$ cat config.mk
export PLATFORM = asap7
export DESIGN_NAME = result_mem_writer
export DESIGN_NICKNAME = d
export VERILOG_FILES = /design/src/rtl/result_mem_writer.sv
export SDC_FILE = /design/constraint.sdc
export NUM_CORES = 1
export LEC_CHECK = 0
export ABC_CLOCK_PERIOD_IN_PS = 200
export CAP_MARGIN = 10
export CORE_UTILIZATION = 51
export CORNER = BC
export CTS_BUF_LIST = BUFx16f_ASAP7_75t_R
export DETAILED_ROUTE_END_ITERATION = 8
export DONT_BUFFER_PORTS = 1
export GPL_ROUTABILITY_DRIVEN = 0
export HOLD_SLACK_MARGIN = 12.0
export PLACE_DENSITY = 0.81
export REMOVE_ABC_BUFFERS = 1
export SLEW_MARGIN = 20
export SYNTH_ARGS = -nofsm -noshare
export SYNTH_HDL_FRONTEND = slang
export SYNTH_SLANG_ARGS = --single-unit
$ cat constraint.sdc
# times in ps, capacitances in fF
create_clock -name clk -period 200 [get_ports clk]
set_input_delay 10 -clock clk [delete_from_list [all_inputs] [get_ports clk]]
set_output_delay 10 -clock clk [all_outputs]
set_load 3 [all_outputs]
$ cat src/rtl/result_mem_writer.sv
// Drains dot-product results from the result FIFO into consecutive mem3 words.
// Tracks the write pointer, a saturating result count and a sticky wrap flag.
module result_mem_writer #(
   parameter int DATA_WIDTH   = 32,
   parameter int RESULT_WIDTH = 16,
   parameter int ADDR_WIDTH   = 5,
   parameter int MEM_SIZE     = 32,
   parameter int START_ADDR   = 1
) (
   input  logic                    clk,
   input  logic                    rst,
   input  logic                    start,
   input  logic                    clear,
   input  logic                    fifo_empty,
   input  logic [RESULT_WIDTH-1:0] fifo_dout,
   output logic                    fifo_rd_en,
   output logic                    mem_write_en,
   output logic [ADDR_WIDTH-1:0]   mem_write_address,
   output logic [DATA_WIDTH-1:0]   mem_data_in,
   output logic [15:0]             result_count,
   output logic                    wrapped,
   output logic                    busy
);

   // state   | meaning
   // IDLE    | waiting for start with a non-empty FIFO
   // CAPTURE | popped result arrives on fifo_dout this cycle
   // WRITE   | captured result presented to mem3
   typedef enum logic [1:0] {IDLE, CAPTURE, WRITE} state_t;

   localparam logic [ADDR_WIDTH-1:0] START_PTR = ADDR_WIDTH'(START_ADDR);
   localparam logic [ADDR_WIDTH-1:0] LAST_PTR  = ADDR_WIDTH'(MEM_SIZE - 1);

   state_t                  state_q, state_d;
   logic [ADDR_WIDTH-1:0]   ptr_q, ptr_d;
   logic [15:0]             count_q, count_d;
   logic                    wrapped_q, wrapped_d;
   logic [DATA_WIDTH-1:0]   data_q, data_d;

   always_ff @(posedge clk or posedge rst) begin
      if (rst) begin
         state_q   <= IDLE;
         ptr_q     <= START_PTR;
         count_q   <= '0;
         wrapped_q <= 1'b0;
         data_q    <= '0;
      end else begin
         state_q   <= state_d;
         ptr_q     <= ptr_d;
         count_q   <= count_d;
         wrapped_q <= wrapped_d;
         data_q    <= data_d;
      end
   end

   always_comb begin
      // rst gates the pop so a held reset never drains the FIFO
      fifo_rd_en = ((state_q == IDLE) || (state_q == WRITE)) && start &&
                   !fifo_empty && !clear && !rst;
      state_d   = state_q;
      ptr_d     = ptr_q;
      count_d   = count_q;
      wrapped_d = wrapped_q;
      data_d    = data_q;

      case (state_q)
         IDLE: begin
            if (fifo_rd_en) state_d = CAPTURE;
         end
         CAPTURE: begin
            data_d  = DATA_WIDTH'(fifo_dout);
            state_d = WRITE;
         end
         WRITE: begin
            if (ptr_q == LAST_PTR) begin
               ptr_d     = '0;
               wrapped_d = 1'b1;
            end else begin
               ptr_d = ptr_q + 1'b1;
            end
            if (count_q != 16'hFFFF) count_d = count_q + 16'd1;
            state_d = fifo_rd_en ? CAPTURE : IDLE;
         end
         default: state_d = IDLE;
      endcase

      // A clear in WRITE still lets this cycle's strobe reach mem3
      if (clear) begin
         state_d   = IDLE;
         ptr_d     = START_PTR;
         count_d   = '0;
         wrapped_d = 1'b0;
         data_d    = data_q;
      end
   end

   assign mem_write_en      = (state_q == WRITE);
   assign mem_write_address = ptr_q;
   assign mem_data_in       = data_q;
   assign result_count      = count_q;
   assign wrapped           = wrapped_q;
   assign busy              = (state_q != IDLE);

endmodule

$ cat asap7_excerpts/config.mk
# Excerpt of asap7/config.mk
# A value set with ?= is a default, which the design's own settings replace.
export DONT_USE_CELLS          = *x1p*_ASAP7* *xp*_ASAP7*
export DONT_USE_CELLS          += SDF* ICG*
export PLACE_DENSITY ?= 0.60
export MIN_ROUTING_LAYER       ?= M2
export MIN_CLK_ROUTING_LAYER   ?= M4
export MAX_ROUTING_LAYER       ?= M7
$ cat asap7_excerpts/tech.lef
# Excerpt of asap7/lef/asap7_tech_1x_201209.lef
LAYER M1
  TYPE ROUTING ;
  DIRECTION VERTICAL ;
  PITCH 0.036 ;
  WIDTH 0.018 ;
END M1
LAYER M2
  TYPE ROUTING ;
  DIRECTION HORIZONTAL ;
  WIDTH 0.018 ;
  PITCH 0.045 0.036 ;
END M2
LAYER M3
  TYPE ROUTING ;
  DIRECTION VERTICAL ;
  PITCH 0.036 ;
  WIDTH 0.018 ;
END M3
LAYER M4
  TYPE ROUTING ;
  DIRECTION HORIZONTAL ;
  PITCH 0.048 ;
  WIDTH 0.024 ;
END M4
LAYER M5
  TYPE ROUTING ;
  DIRECTION VERTICAL ;
  PITCH 0.048 ;
  WIDTH 0.024 ;
END M5
LAYER M6
  TYPE ROUTING ;
  DIRECTION HORIZONTAL ;
  PITCH 0.064 ;
  WIDTH 0.032 ;
END M6
LAYER M7
  TYPE ROUTING ;
  DIRECTION VERTICAL ;
  PITCH 0.064 ;
  WIDTH 0.032 ;
  TYPE ROUTING ;
  DIRECTION VERTICAL ;
END M7
# Excerpt of asap7/lef/asap7sc7p5t_28_R_1x_220121a.lef
SITE asap7sc7p5t
  CLASS CORE ;
  SIZE 0.054 BY 0.270 ;
END asap7sc7p5t
$ cat asap7_excerpts/setRC.tcl
# Excerpt of asap7/setRC.tcl
# Resistance in kohm and capacitance in fF, per um of wire. Final timing uses extracted values instead.
set_layer_rc -layer M2 -resistance 4.62311E-02 -capacitance 1.84542E-01
set_layer_rc -layer M3 -resistance 3.63251E-02 -capacitance 1.53955E-01
set_layer_rc -layer M4 -resistance 2.03083E-02 -capacitance 1.89434E-01
set_layer_rc -layer M5 -resistance 1.93005E-02 -capacitance 1.71593E-01
set_layer_rc -layer M6 -resistance 1.18619E-02 -capacitance 1.76146E-01
set_layer_rc -layer M7 -resistance 1.25311E-02 -capacitance 1.47030E-01
set_wire_rc -signal -resistance 3.23151E-02 -capacitance 1.73323E-01
set_wire_rc -clock -resistance 5.13971E-02 -capacitance 1.44549E-01
$ cat asap7_excerpts/cells.lib
/* Parts of the Liberty data used for synthesis and timing (excerpt, values as in the source).
   Cells: for some kinds of gate, the type with the most total area after synthesis. It also covers
   part of the worst setup path after synthesis. Delay tables are given for some arcs of that path.
   Of an arc's conditions, only those that set its delay on the path are kept. Units and nominal
   conditions, the same in each file, are given once. Everything else is left out. */
/* asap7/lib/NLDM/asap7sc7p5t_AO_RVT_FF_nldm_211120.lib.gz */
library (asap7sc7p5t_AO_RVT_FF_nldm_211120) {
  delay_model : table_lookup;
  capacitive_load_unit (1,ff);
  leakage_power_unit : "1pW";
  time_unit : "1ps";
  voltage_unit : "1V";
  nom_temperature : 0;
  nom_voltage : 0.77;
  operating_conditions (PVT_0P77V_0C) {
    process : 1;
    temperature : 0;
    voltage : 0.77;
  }
  lu_table_template (delay_template_7x7_x1) {
    variable_1 : input_net_transition;
    variable_2 : total_output_net_capacitance;
  }
  cell (AO31x2_ASAP7_75t_R) {
    area : 0.23328;
    pin (Y) {
      direction : output;
      function : "(A1 * A2 * A3) + (B)";
      timing () {
        related_pin : "B";
        timing_sense : positive_unate;
        timing_type : combinational;
        when : "(A1 * A2 * !A3)";
        cell_rise (delay_template_7x7_x1) {
          index_1 ("5, 10, 20, 40, 80, 160, 320");
          index_2 ("1.44, 2.88, 5.76, 11.52, 23.04, 46.08, 92.16");
          values ( \
            "17.293, 20.1681, 24.8646, 33.0848, 48.5121, 78.954, 139.726", \
            "18.7222, 21.4982, 26.1829, 34.3982, 49.8487, 80.3075, 141.083", \
            "21.6374, 24.4709, 29.1588, 37.3677, 52.8359, 83.2988, 144.083", \
            "26.4689, 29.3937, 34.1653, 42.4653, 57.9434, 88.4309, 149.202", \
            "33.3288, 36.4531, 41.4188, 49.8346, 65.5148, 96.0337, 156.802", \
            "43.1406, 46.5705, 51.8698, 60.5481, 76.3024, 106.88, 167.89", \
            "57.359, 61.2407, 67.1342, 76.3833, 92.3575, 122.933, 183.944" \
          );
        }
      }
    }
    pin (A1) {
      direction : input;
      capacitance : 1.23661;
    }
    pin (A2) {
      direction : input;
      capacitance : 1.15767;
    }
    pin (A3) {
      direction : input;
      capacitance : 1.1476;
    }
    pin (B) {
      direction : input;
      capacitance : 0.995971;
    }
  }
}
/* asap7/lib/NLDM/asap7sc7p5t_INVBUF_RVT_FF_nldm_220122.lib.gz */
library (asap7sc7p5t_INVBUF_RVT_FF_nldm_211120) {
  cell (BUFx2_ASAP7_75t_R) {
    area : 0.0729;
    leakage_power () {
      value : 86.9786;
    }
    pin (Y) {
      direction : output;
      function : "A";
    }
    pin (A) {
      direction : input;
      capacitance : 0.577042;
    }
  }
  cell (INVx1_ASAP7_75t_R) {
    area : 0.04374;
    leakage_power () {
      value : 32.6162;
    }
    pin (Y) {
      direction : output;
      function : "!A";
    }
    pin (A) {
      direction : input;
      capacitance : 0.683716;
    }
  }
}
/* asap7/lib/NLDM/asap7sc7p5t_OA_RVT_FF_nldm_211120.lib.gz */
library (asap7sc7p5t_OA_RVT_FF_nldm_211120) {
  cell (OA21x2_ASAP7_75t_R) {
    area : 0.10206;
    leakage_power () {
      value : 118.393;
    }
    pin (Y) {
      direction : output;
      function : "(A1 * B) + (A2 * B)";
    }
    pin (A1) {
      direction : input;
      capacitance : 0.618357;
    }
    pin (A2) {
      direction : input;
      capacitance : 0.64849;
    }
    pin (B) {
      direction : input;
      capacitance : 0.636321;
    }
  }
}
/* asap7/lib/NLDM/asap7sc7p5t_SIMPLE_RVT_FF_nldm_211120.lib.gz */
library (asap7sc7p5t_SIMPLE_RVT_FF_nldm_250407) {
  lu_table_template (delay_template_7x7) {
    variable_1 : input_net_transition;
    variable_2 : total_output_net_capacitance;
  }
  cell (OR2x2_ASAP7_75t_R) {
    area : 0.08748;
    cell_leakage_power : 106.799;
    leakage_power () {
      value : 106.799;
    }
    pin (Y) {
      direction : output;
      function : "(A) + (B)";
    }
    pin (A) {
      direction : input;
      capacitance : 0.574119;
    }
    pin (B) {
      direction : input;
      capacitance : 0.572042;
    }
  }
  cell (OR5x2_ASAP7_75t_R) {
    area : 0.13122;
    pin (Y) {
      direction : output;
      function : "(A) + (B) + (C) + (D) + (E)";
      timing () {
        related_pin : "C";
        timing_sense : positive_unate;
        timing_type : combinational;
        cell_fall (delay_template_7x7) {
          index_1 ("5, 10, 20, 40, 80, 160, 320");
          index_2 ("1.44, 2.88, 5.76, 11.52, 23.04, 46.08, 92.16");
          values ( \
            "36.9672, 40.5522, 46.278, 55.4928, 71.0875, 99.1722, 153.148", \
            "37.9383, 41.5247, 47.2484, 56.4895, 72.0573, 100.152, 154.135", \
            "39.7277, 43.3078, 49.0328, 58.2535, 73.8551, 101.956, 155.928", \
            "43.2405, 46.8113, 52.5335, 61.7805, 77.3604, 105.442, 159.436", \
            "48.9927, 52.6696, 58.5175, 67.9395, 83.6676, 111.859, 165.853", \
            "58.5121, 62.3324, 68.3655, 77.9854, 93.8619, 122.338, 176.551", \
            "74.4978, 78.5671, 84.9635, 94.9507, 111.224, 139.815, 194.113" \
          );
        }
      }
    }
    pin (A) {
      direction : input;
      capacitance : 0.567263;
    }
    pin (B) {
      direction : input;
      capacitance : 0.522543;
    }
    pin (C) {
      direction : input;
      capacitance : 0.520554;
    }
    pin (D) {
      direction : input;
      capacitance : 0.52043;
    }
    pin (E) {
      direction : input;
      capacitance : 0.562403;
    }
  }
}
/* asap7/lib/NLDM/asap7sc7p5t_SEQ_RVT_FF_nldm_220123.lib */
library (asap7sc7p5t_SEQ_RVT_FF_nldm_220123) {
  cell (DFFASRHQNx1_ASAP7_75t_R) {
    area : 0.37908;
    leakage_power () {
      value : 190.671;
    }
    pin (QN) {
      direction : output;
      function : "IQN";
    }
    pin (CLK) {
      direction : input;
      capacitance : 0.503152;
    }
    pin (D) {
      direction : input;
      capacitance : 0.623429;
    }
    pin (RESETN) {
      direction : input;
      capacitance : 0.802909;
    }
    pin (SETN) {
      direction : input;
      capacitance : 1.16446;
    }
    ff (IQN,IQNN) {
      clear : "!SETN";
      clocked_on : "CLK";
      next_state : "!D";
      preset : "!RESETN";
    }
  }
}
Word-level counts from Yosys, hierarchy flattened. Index checks and enable logic that the tools add are counted.

Reduce and logical (&&, ||, !) cells: 16. Muxes and demuxes: 13. Equality and inequality tests: 5. Bitwise gates (word level): 1. Add/sub/neg operators: 2.

Operators by type and width (number): $mux W16 (3); $add A16 B1 Y16 const B (1); $ne A16 B16 Y1 const B (1); $mux W5 (3); $reduce_bool A2 Y1 (4); $pmux W2 S3 (1); $reduce_and A2 Y1 (3); $add A5 B1 Y5 const B (1); $eq A5 B5 Y1 const B (1); $logic_and A1 B1 Y1 (4); $mux W1 (4); $mux W2 (2); $logic_not A1 Y1 (3); $ne A3 B3 Y1 const B (1); $eq A2 B1 Y1 const B (1); $eq A2 B2 Y1 const B (1); $logic_not A2 Y1 (1); $logic_or A1 B1 Y1 (1); $not A1 Y1 (1).

Output and inout bits: 57. Logic and storage cells: 42. Input port bits: 21. Register bits: 40.

Depth between registers and ports, before layout.
Depth in word-level cells: 9. Depth in mapped cells: 6.

Worst setup path before layout. OpenSTA, ideal clock, no wires.

Kind: register -> register. Start point: register count_q[5] (netlist: result_count[5]). End point: register count_q[13] (netlist: result_count[13]). Clock period less this slack: 201.2 ps. Arrival: 186.5 ps. Data required time: 185.3 ps. Slack: -1.2 ps. Cell stages (with the launch flop): 6. Cell sequence: DFFASRHQNx1 -> OR5x2 -> OR4x2 -> NOR2x2 -> BUFx6f -> AO31x2.

Cells in the longest elaborated chain, start to end: 4. Elaborated cells on any way between the ends: 7. Classes of those cells: 1 x add/sub; 1 x eq/ne; 3 x mux; 2 x reduce/logical.

RTL lines: start, declared (RTL line 36) `logic [15:0] count_q, count_d;`; start signal, assigned (RTL line 50) `count_q <= count_d;`; $add A16 B1 Y16 (RTL line 81) `if (count_q != 16'hFFFF) count_d = count_q + 16'd1;`; $mux W16 (RTL line 81); $mux W16 (RTL line 66) `case (state_q)`; $mux W16 (RTL line 88) `if (clear) begin`.

Several ways; a longest one is shown, not always the timed one. The select of a mux whose other input is x is not followed. A chain may end at the register's enable or synchronous reset.

Final worst setup path.
Start point: register count_q[6] (netlist: result_count[6]). End point: register count_q[15] (netlist: result_count[15]).

The elaborated chain is that of the path after synthesis.

Use of the excerpt's cells after synthesis.
Cells by type: DFFASRHQNx1 (number 40, total area 15.163 um2); INVx1 (number 48, total area 2.100 um2); BUFx2 (number 26, total area 1.895 um2); OA21x2 (number 16, total area 1.633 um2); OR2x2 (number 16, total area 1.400 um2); AO31x2 (number 1, total area 0.233 um2); OR5x2 (number 1, total area 0.131 um2); other types (22) (number 93, total area 9.710 um2); total (number 241, total area 32.266 um2).

Worst setup path after synthesis, arc by arc. OpenSTA, ideal clock, no wires.

Kind: register -> register. Clock arrival at the launching flip-flop: 0.0 ps.

Arc by arc: DFFASRHQNx1 (timing arc CLK->QN, edges rise->fall, slew at the input 0.0 ps, load 4.06 fF, arc delay 49.2 ps, output arrival 49.2 ps); OR5x2 (timing arc C->Y, edges fall->fall, slew at the input 32.4 ps, load 4.04 fF, arc delay 47.8 ps, output arrival 97.0 ps); OR4x2 (timing arc B->Y, edges fall->fall, slew at the input 21.1 ps, load 6.32 fF, arc delay 42.6 ps, output arrival 139.5 ps); NOR2x2 (timing arc A->Y, edges fall->rise, slew at the input 24.7 ps, load 3.29 fF, arc delay 13.2 ps, output arrival 152.7 ps); BUFx6f (timing arc A->Y, edges rise->rise, slew at the input 15.7 ps, load 6.89 fF, arc delay 16.5 ps, output arrival 169.2 ps); AO31x2 (timing arc B->Y, edges rise->rise, slew at the input 10.4 ps, load 0.62 fF, arc delay 17.3 ps, output arrival 186.5 ps).

Arrival: 186.5 ps. Data required time: 185.3 ps. Slack: -1.2 ps.

==> results.txt <==
----------------------------------------------------
[Detailed routing]
  Number of nets with antenna violations after routing ... 0
  WL final ... 703 um
  Mean routed wirelength per cell ... 1.77 um
  Routed wl M4 ... 122 um
  DRC violation total after the first TritonRoute iteration ... 31
  M3 routed wirelength ... 340 um
  Length of the first detailed-routing pass in iterations ... 4
  Number of vias per cell after detailed routing ... 6.38
  Total via count after detailed routing ... 2540
  WL M2 ... 217 um
  Total DRC errors in the routed layout ... 0

[STA]
  Final Cycle Share ... 93.6%
  Post-route clock skew ... 1.91 ps
  Aggregate negative setup slack ... 0 ps
  Fmax ... 5340 MHz
  Minimum clock period ... 187 ps
  Slew of the pin with the lowest slew margin ... 102 ps
  Slew HR ... 68.0%
  Final setup viols ... 0
  Hold Violations, Final ... 0
  RSZ-0062 raised after global routing ... false
  Pins Over Slew Limit ... 0

[Worst setup path]
  Buf/Inv on CP ... 1
  Family of cells with the greatest summed delay on the critical path ... simple AND/OR/NAND/NOR gates
  Kind of launch point of the worst setup path ... flop
  Data required time of the worst path ... 217 ps
  Arrival @ worst endpoint ... 204 ps
  Number of cells traversed by the worst register-to-register path ... 5
  Worst R2R End ... result_count[15]
  Startpoint of the most critical setup path ... result_count[6]
  Kind of end point of the critical path ... flop
  Number of stages on the worst setup path ... 5
  Standard cell with the maximum stage delay on the critical path ... DFFASRHQNx1
  Minimum setup slack among reg-to-reg paths ... 13 ps
  Critical path fanouts, max ... 5
  End point of the critical path ... result_count[15]
  Crit-path cells ... OR5x2 -> OR4x2 -> BUFx3 -> OR3x1 -> AOI21x1
  RR Startpoint ... result_count[6]
  Type of the setup path with the least slack ... flop to flop
  Crit path largest cell delay ... 45 ps

[Floorplan]
  Overall die area ... 99.1 sq um
  Placement Rows ... 29
  Die Span Y ... 9.95 um
  Die outline width ... 9.95 um
  Core Box Area ... 61.7 sq um
  Starting density of the core ... 52.3%
  Boundary pin count ... 78

[Global route]
  Via count of the first global-routing pass ... 2332
  Wire length of the first global-routing pass ... 1090 um
  Global route overflow ... 0
  Maximum number of pins on one net before global-route repair ... 28
  GRT Util Overall ... 8.65%

[Clock network]
  Clock H-tree levels ... 2
  CTS tree ... done
  Worst skew pair latency ... 31 ps
  CTS buffer count ... 5
  Clock net sink count ... 40
  Bufs on Longest Clock Path ... 2
  Post-cts resize count ... 0
  Clock root buffer master ... BUFx16f
  CTS clock-pin slew for the worst setup and hold paths ... 8 ps

[Layout]
  Antenna diode instance count ... 0
  Post-layout nets ... 360
  Post-layout utilization of the core ... 66.4%
  Area growth, synth to finish ... 27.0%
  Fraction of final layout cells sized beyond drive strength 1 ... 37.4%

[Synth]
  Most frequent cell after synthesis ... INVx1
  Most instantiated flip-flop cell in the synthesis netlist ... DFFASRHQNx1
  Most frequent cells after synthesis ... INVx1, DFFASRHQNx1, BUFx2
  Synthesis-stage register bit count ... 40
  Share of Yosys cell area claimed by the top area cell type ... 47.0%
  Warnings from Yosys ... 1
  Area contributors post-synth ... DFFASRHQNx1, INVx1, BUFx2
  Total standard cell area after synthesis ... 32.3 sq um
  Area leader, netlist ... DFFASRHQNx1
  Ys async rst share ... 100%
  Number of distinct library cells after synthesis ... 29
  Share of synthesized area occupied by flip-flops and latches ... 47.0%
  Mean post-synth cell area ... 0.134 sq um
  Number of instances in the synthesized netlist ... 241

[Place]
  HPWL after detailed placement ... 492 um
  Port-buffer cells ... 0

[Power]
  Leakage power of the design ... 22.2 nW
  Worst-case vdd ir drop ... 6.85 mV
  Total power divided by cell area ... 18400 nW/um^2

[Worst hold path]
  Path type of the worst min-delay path ... input pin to asynchronous set/reset pin

[Job]
  Number of maximum-capacitance violations ... 0

[Status]
  Run status ... finished, final reports clean

----------------------------------------------------
cell families after synthesis:
kind of cell              share of synthesized area (%)
AOI/OAI and AO/OA                                  13.1
xor gates and xnor gates                          0.994
DFF                                                47.0
and+or+nand+nor                                    25.5
other                                             0.271
buffers and inverters                              13.1
registers in the layout, summed over array words and instances (netlist names):
name / count
mem_write_address: 5
state_q: 2
mem_data_in: 16
result_count: 16
wrapped: 1
cell type report:
| type | count | area [sq um] |
|---|---|---|
| clock buffers | 5 | 1.60 |
| clock inverters | 3 | 0.146 |
| fillers | 315 | 20.8 |
| inverters | 48 | 2.10 |
| multi-input cells | 123 | 12.8 |
| flip-flops and latches | 40 | 15.2 |
| well taps | 58 | 1.69 |
| tie cells | 56 | 2.45 |
| repair buffers | 65 | 5.03 |
power by group:
part	switching, W	internal (W)	total (W)	leakage [nW]
logic	0.0000892	0.0000486	0.000138	16.1
clock network	0.000121	0.000231	0.000352	1.70
registers	0.00000956	0.000253	0.000262	4.38
timing repair:
| action | 4_1_cts | 5_1_grt |
|---|---|---|
| hold buffers | 45 | 0 |
| endpoints found under the hold margin | 68 | 0 |
| setup buffers | 0 | 0 |
per-layer routing:
| metal | track usage [%] | share of wire (%) | up-vias |
|---|---|---|---|
| M1 | - | - | 926 |
| M4 | 5.17 | 17 | 37 |
| M7 | 0 | 0 | - |
| M5 | 2.29 | 3.1 | 0 |
| M6 | 0 | 0 | 0 |
| M2 | 17.4 | 31 | 1353 |
| M3 | 17.5 | 48 | 224 |
worst register-to-register path, stage delays in order, from the launching register on:
cell and delay [ps]:
DFFASRHQNx1 45, OR5x2 42, OR4x2 35, BUFx3 19, OR3x1 23, AOI21x1 9
per-stage QoR:
step           hold slack, ps  instances  worst slack, ps  power (W)  cell area, sq um
2_1_floorplan            4.03        267            -6.50   0.000373              32.5
3_3_place_gp             5.03        345             18.0   0.000386              35.9
3_5_place_dp             5.19        345             15.9   0.000387              35.9
4_1_cts                  14.3        398             14.3   0.000753              41.0
5_1_grt                  14.7        398             11.7   0.000770              41.0
6_report                 15.1        398             12.9   0.000752              41.0
worst min-delay path by stage:
stage | depth (start not counted) | endpoint
finish | 5 | mem_write_address[0]
CTS | 4 | mem_data_in[11]
detailed placement | 1 | wrapped
global route | 4 | mem_data_in[11]
floorplan | 1 | result_count[15]
global placement | 1 | wrapped
cell usage in the layout (no fill, tap or decap), types with 6 or more instances in the layout:
master and instances:
OR3x1 12, BUFx3 20, OR4x1 9, OR2x2 16, OA211x2 6, OA21x2 16
AND4x1 6, NOR2x1 6, BUFx2 45, AND5x1 6, DFFASRHQNx1 40, TIELOx1 16
INVx1 50, AND3x1 7, OR3x2 9, TIEHIx1 40
Note: power is estimated with default switching activity, not from simulation.
